$ cat config.mk
export PLATFORM = asap7
export DESIGN_NAME = jtag_dbg_cmd_ctrl
export DESIGN_NICKNAME = d
export VERILOG_FILES = /design/src/rtl/jtag_dbg_pkg.sv /design/src/rtl/jtag_user_dr.sv /design/src/rtl/jtag_dbg_cmd_ctrl.sv
export SDC_FILE = /design/constraint.sdc
export NUM_CORES = 1
export LEC_CHECK = 0
export ABC_AREA = 1
export BUFFER_PORTS_ARGS = -buffer_cell BUFx2_ASAP7_75t_R
export CORE_ASPECT_RATIO = 1.75
export CORE_MARGIN = 2
export CORE_UTILIZATION = 35
export CORNER = BC
export DETAILED_ROUTE_END_ITERATION = 16
export RECOVER_POWER = 50
export SYNTH_ARGS = -nofsm -noshare
export SYNTH_HDL_FRONTEND = slang
export SYNTH_HIERARCHICAL = 1
export SYNTH_MINIMUM_KEEP_SIZE = 0
export SYNTH_SLANG_ARGS = --single-unit
export TNS_END_PERCENT = 10
$ cat constraint.sdc
# times in ps, capacitances in fF
create_clock -name jtck -period 330 [get_ports jtck]
set_input_delay 66 -clock jtck [delete_from_list [all_inputs] [get_ports jtck]]
set_output_delay 66 -clock jtck [all_outputs]
set_load 3 [all_outputs]
$ cat src/rtl/jtag_dbg_pkg.sv
// jtag_dbg_pkg
// Shared constants for the JTAGG debug command controller: command opcodes
// carried in the top two bits of ER1, bit positions of the status word that
// is read back through ER1/ER2 capture, the FSM state type, and the ECP5
// instruction codes host scripts load to reach ER1/ER2.
package jtag_dbg_pkg;

   localparam logic [1:0] OP_NOP   = 2'b00;
   localparam logic [1:0] OP_WRITE = 2'b01;
   localparam logic [1:0] OP_READ  = 2'b10;
   localparam logic [1:0] OP_CLEAR = 2'b11;

   localparam int ST_BUSY    = 0;
   localparam int ST_DONE    = 1;
   localparam int ST_ERR     = 2;
   localparam int ST_TIMEOUT = 3;
   localparam int ST_OVERRUN = 4;
   localparam int ST_W       = 5;

   // IR values that select ER1 (command) and ER2 (read-back) on the ECP5 TAP
   localparam logic [7:0] IR_ER1 = 8'h32;
   localparam logic [7:0] IR_ER2 = 8'h38;

   typedef enum logic {
      S_IDLE = 1'b0,
      S_REQ  = 1'b1
   } state_t;

endpackage

$ cat src/rtl/jtag_user_dr.sv
// jtag_user_dr
// One JTAGG user data register. While selected it either loads a parallel
// capture value (Capture-DR) or shifts right with tdi entering the MSB
// (Shift-DR), so the LSB is the first bit presented on tdo.
// Ports:
//   jtck, jrstn    clock, asynchronous active-low reset
//   ce             this register is selected by the TAP
//   shift          TAP is in Shift-DR (otherwise a ce cycle is a capture)
//   tdi            serial input
//   capture_value  parallel value loaded on capture
//   value          current register contents
//   tdo            serial output (value[0])
module jtag_user_dr #(
   parameter int WIDTH = 8
) (
   input  logic             jtck,
   input  logic             jrstn,
   input  logic             ce,
   input  logic             shift,
   input  logic             tdi,
   input  logic [WIDTH-1:0] capture_value,
   output logic [WIDTH-1:0] value,
   output logic             tdo
);

   always_ff @(posedge jtck or negedge jrstn) begin
      if (!jrstn) begin
         value <= '0;
      end else if (ce) begin
         if (shift) begin
            value <= {tdi, value[WIDTH-1:1]};
         end else begin
            value <= capture_value;
         end
      end
   end

   assign tdo = value[0];

endmodule

$ cat src/rtl/jtag_dbg_cmd_ctrl.sv
// jtag_dbg_cmd_ctrl
// Debug command controller behind the ECP5 JTAGG ER1/ER2 pair. ER1 carries
// {op, addr, data}; an Update-DR while ER1 is the selected register issues
// the command. WRITE/READ run one req/ack bus transaction with a timeout;
// ER2 reads back {rdata, status}. Everything runs on jtck.
// Ports:
//   jtck, jrstn                 TAP clock, asynchronous active-low reset
//   jtdi, jshift, jupdate       TAP serial data and state indications
//   jce1, jce2                  ER1 / ER2 selected
//   jtdo1, jtdo2                ER1 / ER2 serial outputs
//   bus_req, bus_we             request and direction (1 = write)
//   bus_addr, bus_wdata         held stable for the whole request
//   bus_ack, bus_err, bus_rdata one-cycle completion with error and data
module jtag_dbg_cmd_ctrl
   import jtag_dbg_pkg::*;
#(
   parameter int ADDR_W  = 16,
   parameter int DATA_W  = 32,
   parameter int TIMEOUT = 1023
) (
   input  logic              jtck,
   input  logic              jrstn,
   input  logic              jtdi,
   input  logic              jshift,
   input  logic              jupdate,
   input  logic              jce1,
   input  logic              jce2,
   output logic              jtdo1,
   output logic              jtdo2,
   output logic              bus_req,
   output logic              bus_we,
   output logic [ADDR_W-1:0] bus_addr,
   output logic [DATA_W-1:0] bus_wdata,
   input  logic              bus_ack,
   input  logic              bus_err,
   input  logic [DATA_W-1:0] bus_rdata
);

   localparam int SR1_W = 2 + ADDR_W + DATA_W;
   localparam int SR2_W = DATA_W + ST_W;
   localparam int CNT_W = (TIMEOUT < 1) ? 1 : $clog2(TIMEOUT + 1);
   localparam logic [CNT_W-1:0] CNT_MAX = CNT_W'(TIMEOUT);

   state_t            state;
   state_t            next_state;
   logic              sel_er1;
   logic              done;
   logic              err;
   logic              timeout;
   logic              overrun;
   logic [DATA_W-1:0] rdata;
   logic [CNT_W-1:0]  count;
   logic [ST_W-1:0]   status;
   logic [SR1_W-1:0]  sr1;
   logic [SR2_W-1:0]  sr2;
   logic [1:0]        cmd_op;
   logic [ADDR_W-1:0] cmd_addr;
   logic [DATA_W-1:0] cmd_data;
   logic              cmd_valid;
   logic              cmd_xfer;
   logic              accept;
   logic              reject;
   logic              clear;
   logic              finish_ack;
   logic              finish_to;
   logic              unused_sr2;

   assign cmd_data = sr1[DATA_W-1:0];
   assign cmd_addr = sr1[DATA_W +: ADDR_W];
   assign cmd_op   = sr1[SR1_W-1 -: 2];
   assign cmd_xfer = (cmd_op == OP_WRITE) || (cmd_op == OP_READ);

   // busy is derived from the state so it can never disagree with bus_req
   always_comb begin
      status              = '0;
      status[ST_BUSY]     = (state == S_REQ);
      status[ST_DONE]     = done;
      status[ST_ERR]      = err;
      status[ST_TIMEOUT]  = timeout;
      status[ST_OVERRUN]  = overrun;
   end

   jtag_user_dr #(.WIDTH(SR1_W)) u_er1 (
      .jtck          (jtck),
      .jrstn         (jrstn),
      .ce            (jce1),
      .shift         (jshift),
      .tdi           (jtdi),
      .capture_value ({{(SR1_W-ST_W){1'b0}}, status}),
      .value         (sr1),
      .tdo           (jtdo1)
   );

   jtag_user_dr #(.WIDTH(SR2_W)) u_er2 (
      .jtck          (jtck),
      .jrstn         (jrstn),
      .ce            (jce2),
      .shift         (jshift),
      .tdi           (jtdi),
      .capture_value ({rdata, status}),
      .value         (sr2),
      .tdo           (jtdo2)
   );

   // ER2 contents only leave the chip serially through jtdo2
   assign unused_sr2 = ^sr2;

   // Command decode and transaction sequencing. A command arriving in the
   // same cycle as the ack still sees REQ, so it is rejected as an overrun.
   // Ack is checked before the timeout so a last-cycle ack is a success.
   always_comb begin
      next_state = state;
      cmd_valid  = jupdate && sel_er1;
      accept     = 1'b0;
      reject     = 1'b0;
      clear      = cmd_valid && (cmd_op == OP_CLEAR);
      finish_ack = 1'b0;
      finish_to  = 1'b0;
      case (state)
         S_IDLE: begin
            if (cmd_valid && cmd_xfer) begin
               accept     = 1'b1;
               next_state = S_REQ;
            end
         end
         S_REQ: begin
            reject = cmd_valid && cmd_xfer;
            if (bus_ack) begin
               finish_ack = 1'b1;
               next_state = S_IDLE;
            end else if (count == CNT_MAX) begin
               finish_to  = 1'b1;
               next_state = S_IDLE;
            end
         end
         default: next_state = S_IDLE;
      endcase
   end

   always_ff @(posedge jtck or negedge jrstn) begin
      if (!jrstn) begin
         state <= S_IDLE;
      end else begin
         state <= next_state;
      end
   end

   // Bus request follows the state register directly so that an asynchronous
   // reset removes it without waiting for a clock edge
   assign bus_req = (state == S_REQ);

   // Selection tracking, latched command, timeout counter and sticky status.
   // Completion is applied after CLEAR so a coincident finish is not lost.
   always_ff @(posedge jtck or negedge jrstn) begin
      if (!jrstn) begin
         sel_er1   <= 1'b0;
         bus_we    <= 1'b0;
         bus_addr  <= '0;
         bus_wdata <= '0;
         count     <= '0;
         done      <= 1'b0;
         err       <= 1'b0;
         timeout   <= 1'b0;
         overrun   <= 1'b0;
         rdata     <= '0;
      end else begin
         if (jce1) begin
            sel_er1 <= 1'b1;
         end else if (jce2) begin
            sel_er1 <= 1'b0;
         end

         if (accept) begin
            bus_we    <= (cmd_op == OP_WRITE);
            bus_addr  <= cmd_addr;
            bus_wdata <= cmd_data;
            count     <= '0;
            done      <= 1'b0;
            err       <= 1'b0;
            timeout   <= 1'b0;
         end else if ((state == S_REQ) && !finish_ack && !finish_to) begin
            count <= count + 1'b1;
         end

         if (clear) begin
            done    <= 1'b0;
            err     <= 1'b0;
            timeout <= 1'b0;
            overrun <= 1'b0;
         end

         if (reject) begin
            overrun <= 1'b1;
         end

         if (finish_ack) begin
            done <= 1'b1;
            err  <= bus_err;
            if (!bus_we && !bus_err) begin
               rdata <= bus_rdata;
            end
         end

         if (finish_to) begin
            done    <= 1'b1;
            timeout <= 1'b1;
         end
      end
   end

endmodule

==> metrics.yaml, run 1 <==
synthesis:
  synth_area_per_cell_um2: 0.146
  netlist_instances: 1011
  synthesis.area_um2: 147
  yosysWarnings: 34
place:
  port_buffers: 92
  dp.final_hpwl_mm: 1.96
  place_inst: 1485
  placed_area_um2: 163
  gp_congestion: 0.518
  dpl_worst_slack_ps: 92.0
sta:
  fin_crit_sh_pct: 74.7
  worstMarginPinSlew_ps: 227
  whs_ps: 25.1
  drv_slew: 0
  hold_viol_final: 0
  rsz0062_at_grt: "false"
  setup_tns_ps: 0
  clock_skew_ps: 6.52
  finalSetupViolations: 0
  min_period_ps: 247
  worst_slew_margin_rel_pct: 28.9
  max_freq_mhz: 4050
  setup_slack_ps: 83.4
setup_path:
  worstPathRequired_ps: 264
  end_kind: "output port"
  cp_max_fo: 5
  crit_path_start_kind: "flop"
  crit_arrival_ps: 181
  criticalPathCategory: "reg -> out"
clock_network:
  cts.sinks: 184
  post_cts_resized: 0
  clk_pin_slew_worst_paths_ps: 11
  cts_setup_buffers: 0
  cts_buffer_depth: 2
  hold_buffers: 0
  clock_latency_ps: 63
  cts_buffers: 17
  root_buffer: "BUFx8"
  cts_tree: "built"
  htree_levels: 4
power:
  vdd_drop_max_uv: 7040
  p_total_mw: 3.33
  p_per_area_nw_per_um2: 19400
  total_leakage_power_nw: 74.8
layout:
  area.sequential_um2: 69.8
  diodes: 0
  final_cell_mix: "186 x INVx1, 184 x DFFASRHQNx1, 184 x TIEHIx1"
  design_area_um2: 171
  finalNonFillerCells: 1517
  multi_input_area_um2: 60.4
  drive_above_1_share_pct: 20.2
  final_core_util_pct: 41.5
  area_growth_syn_to_layout_pct: 16.2
  fill_cells: 2141
  layout_commonest_cell: "INVx1"
  nNetsFinal: 1347
detailed_routing:
  wl_mm: 2.86
  final_antenna_net_count: 0
  dr.pass1.iters: 4
  via_per_inst: 5.93
  drt-initial-drc-count: 157
  wl_per_cell_um: 1.88
  routed-via-count: 8998
  drc: 0
global_routing:
  grt_overflow: 0
  grtUsageTotal_pct: 5.85
  grt_pass1_wl_mm: 4.60
  first_global_vias: 8816
  grt_max_degree: 56
floorplan:
  die_y_um: 31.2
  io_pins: 93
  start_util_pct: 35.7
  die_x_um: 19.5
  rows: 99
  core_region_area_um2: 413
  die-area_um2: 608
job:
  maxCapViolCount: 0
worst_hold_path:
  min_path_type: "in -> reg"
run_status:
  status: "complete, no violations"
==> per-layer routing <==
| metal | GRT usage (%) | vias to the layer above | wire [um] |
|---|---|---|---|
| M7 | 0 | - | 0 |
| M1 | - | 3472 | - |
| M4 | 2.15 | 57 | 201 |
| M6 | 0 | 0 | 0 |
| M3 | 12.6 | 317 | 1500 |
| M5 | 1.49 | 0 | 76 |
| M2 | 12.1 | 5152 | 1070 |
==> sequential cells by signal (all words and copies together), names as in the netlist, 10 cells and up <==
register	cells
count	10
rdata	32
bus_addr	16
bus_wdata	32
u_er2/value	37
u_er1/value	50
==> area by class of cell <==
cell class              count  area share, %
repair buffers            109           4.72
clock buffers              18           3.20
inverters                 193           5.14
well taps                 198           3.37
flip-flops and latches    184           40.7
multi-input cells         572           35.2
clock inverters            14           1.80
tie cells                 229           5.85
==> path summary, 6_finish.rpt <==
kind                                 start         endpoint  slack, ps  cells past startpoint
max in group asynchronous            jrstn   u_er2/value[0]        165                      2
max reg2reg                u_er1/value[49]     bus_wdata[8]        103                      6
min in group asynchronous            jrstn      bus_addr[3]         30                      1
max                                bus_req          bus_req         83                      2
min                                   jtdi  u_er1/value[49]         25                      3
min reg2reg                        timeout          timeout         38                      1
==> report_power, final <==
| group | switching [mW] | leakage [nW] | internal (mW) |
|---|---|---|---|
| combinational | 0.689 | 46.5 | 0.480 |
| sequential | 0.0926 | 21.3 | 1.14 |
| clock | 0.416 | 6.97 | 0.518 |
==> worst max-delay path, cell delays in order (launching register included) <==
cell and delay (ps):
DFFASRHQNx1 60, INVx1 34, BUFx2 25
Power figures use the tool's default switching activity.
==> inputs of run 2 (changes only) <==
==> constraint.sdc (replaced) <==
# times in ps, capacitances in fF
create_clock -name jtck -period 210 [get_ports jtck]
set_input_delay 42 -clock jtck [delete_from_list [all_inputs] [get_ports jtck]]
set_output_delay 42 -clock jtck [all_outputs]
set_load 3 [all_outputs]
==> metrics.yaml, run 2 (synthesized netlist as in run 1, its figures left out) <==
layout:
  diodes: 0
  area_growth_syn_to_layout_pct: 18.0
  fill_cells: 2145
  largest_register_ffs: 50
  nNetsFinal: 1382
  drive_above_1_share_pct: 22.3
  final_cell_mix: "186 x INVx1, 184 x DFFASRHQNx1, 184 x TIEHIx1"
  layout_commonest_cell: "INVx1"
  top_regs: "u_er1/value x50, u_er2/value x37"
  top_register: "u_er1/value"
sta:
  clock_skew_ps: 6.66
  hold_viol_final: 0
  min_period_ps: 201
  setup_tns_ps: 0
  whs_ps: 4.14
  fin_crit_sh_pct: 95.7
  drv_slew: 0
  max_freq_mhz: 4980
  worstMarginPinSlew_ps: 246
  rsz0062_at_grt: "false"
  finalSetupViolations: 0
  worst_slew_margin_rel_pct: 23.2
power:
  p_total_mw: 5.27
  p_per_area_nw_per_um2: 30300
  total_leakage_power_nw: 77.8
  vdd_drop_max_uv: 8910
setup_path:
  cp_num_cells: 3
  crit_arrival_ps: 159
  crit_path_start_kind: "flop"
  setup.worst_path.start: "bus_we"
  r2r-start: "count[2]"
  end_kind: "output port"
  crit_chain: "BUFx3, INVx1, BUFx2"
  ff2ff_path_depth: 7
  crit_family: "buffers and inverters"
  endpoint: "bus_we"
  cp_num_buf_inv: 3
  criticalPathCategory: "reg -> out"
  worstPathRequired_ps: 168
  r2r-end: "count[0]"
  slowest_stage: "DFFASRHQNx1"
  rrSetupSlack_ps: 20
  cp_max_fo: 11
  cpPeakStageDelay_ps: 42
floorplan:
  start_util_pct: 35.7
  core_region_area_um2: 413
  rows: 99
  io_pins: 93
  die-area_um2: 608
  die_y_um: 31.2
  die_x_um: 19.5
detailed_routing:
  drc: 0
  drt-initial-drc-count: 188
  wl_mm: 2.84
  routed-via-count: 9112
  via_per_inst: 5.87
  wl_per_cell_um: 1.83
  dr.pass1.iters: 4
  final_antenna_net_count: 0
global_routing:
  grt_pass1_wl_mm: 4.61
  grt_max_degree: 51
  grt_overflow: 0
  grtUsageTotal_pct: 5.81
  first_global_vias: 8997
clock_network:
  cts_tree: "built"
  cts_buffers: 17
  cts_buffer_depth: 2
  htree_levels: 4
  root_buffer: "BUFx8"
  cts.sinks: 184
  clock_latency_ps: 62
  post_cts_resized: 0
  clk_pin_slew_worst_paths_ps: 11
run_status:
  status: "complete, no violations"
worst_hold_path:
  min_path_type: "in -> reg"
job:
  maxCapViolCount: 0
place:
  port_buffers: 92
  gp_congestion: 0.529
  dp.final_hpwl_mm: 2.02
[run 2: cell types whose count changed in the layout (fill, tap and decap cells not counted), moves of 2 or more]
cell and change:
INVx5 -2, CKINVDCx8 -3, BUFx2 +15, CKINVDCx5p33 +2, CKINVDCx6p67 -2, BUFx3 +14, BUFx12 +2, BUFx6f +7
INVx3 +2
[run 2: power breakdown]
group          internal [mW]  switching [mW]  leakage (nW)
logic                  0.786            1.09          49.6
registers               1.79           0.140          21.3
clock network          0.844           0.615          6.86
total                   3.42            1.85          77.8
[run 2: layer usage]
metal	routed length [um]	vias to the layer above	part of all wire (%)	global-route usage, %
M1	-	3542	-	-
M2	1060	5201	37	11.9
M3	1490	316	52	12.5
M4	225	53	7.9	2.41
M5	66	0	2.3	1.37
M6	0	0	0	0
M7	0	-	0	0
[run 2: how the worst min path moves through the flow]
stage	slack, ps	end	cells past startpoint	startpoint
global placement	38	done	1	done
global route	0.7	rdata[12]	3	bus_rdata[12]
CTS	0.3	rdata[9]	3	bus_rdata[9]
floorplan	25	bus_addr[0]	0	jrstn
detailed placement	38	done	1	done
finish	4	rdata[8]	3	bus_rdata[8]
[run 2: final cells by class]
cell class / instances / area [um^2] / area share, %
Sequential cell: 184 / 69.8 / 40.1
Clock buffer: 20 / 5.85 / 3.36
Inverter: 193 / 8.75 / 5.03
Tap cell: 198 / 5.77 / 3.32
Clock inverter: 12 / 2.08 / 1.20
Multi-Input combinational cell: 572 / 60.4 / 34.7
Tie cell: 229 / 10.0 / 5.76
Timing Repair Buffer: 144 / 11.4 / 6.53
[run 2: what timing repair did]
action,CTS,global route
hold buffers,12,0
setup buffers,1,1
cloned,0,0
endpoints found under the setup margin,1,1
endpoints found under the hold margin,37,0
[run 2: metrics by stage]
stage	utilization, %	cells	instance area (um^2)	setup slack, ps
finish	42.1	1552	174	9.04
global placement	40.1	1506	165	25.6
floorplan	-	1236	157	35.6
CTS	42.2	1551	174	3.70
global route	42.1	1552	174	1.25
detailed placement	40.1	1506	165	23.9
[run 2: worst register-to-register path: stages (launching register included)]
cell and delay [ps]:
DFFASRHQNx1 49, NOR2x1 21, NAND2x2 17, NOR2x2 17, AOI21x1 26, BUFx3 24, OAI21x1 11, NOR2x2 8
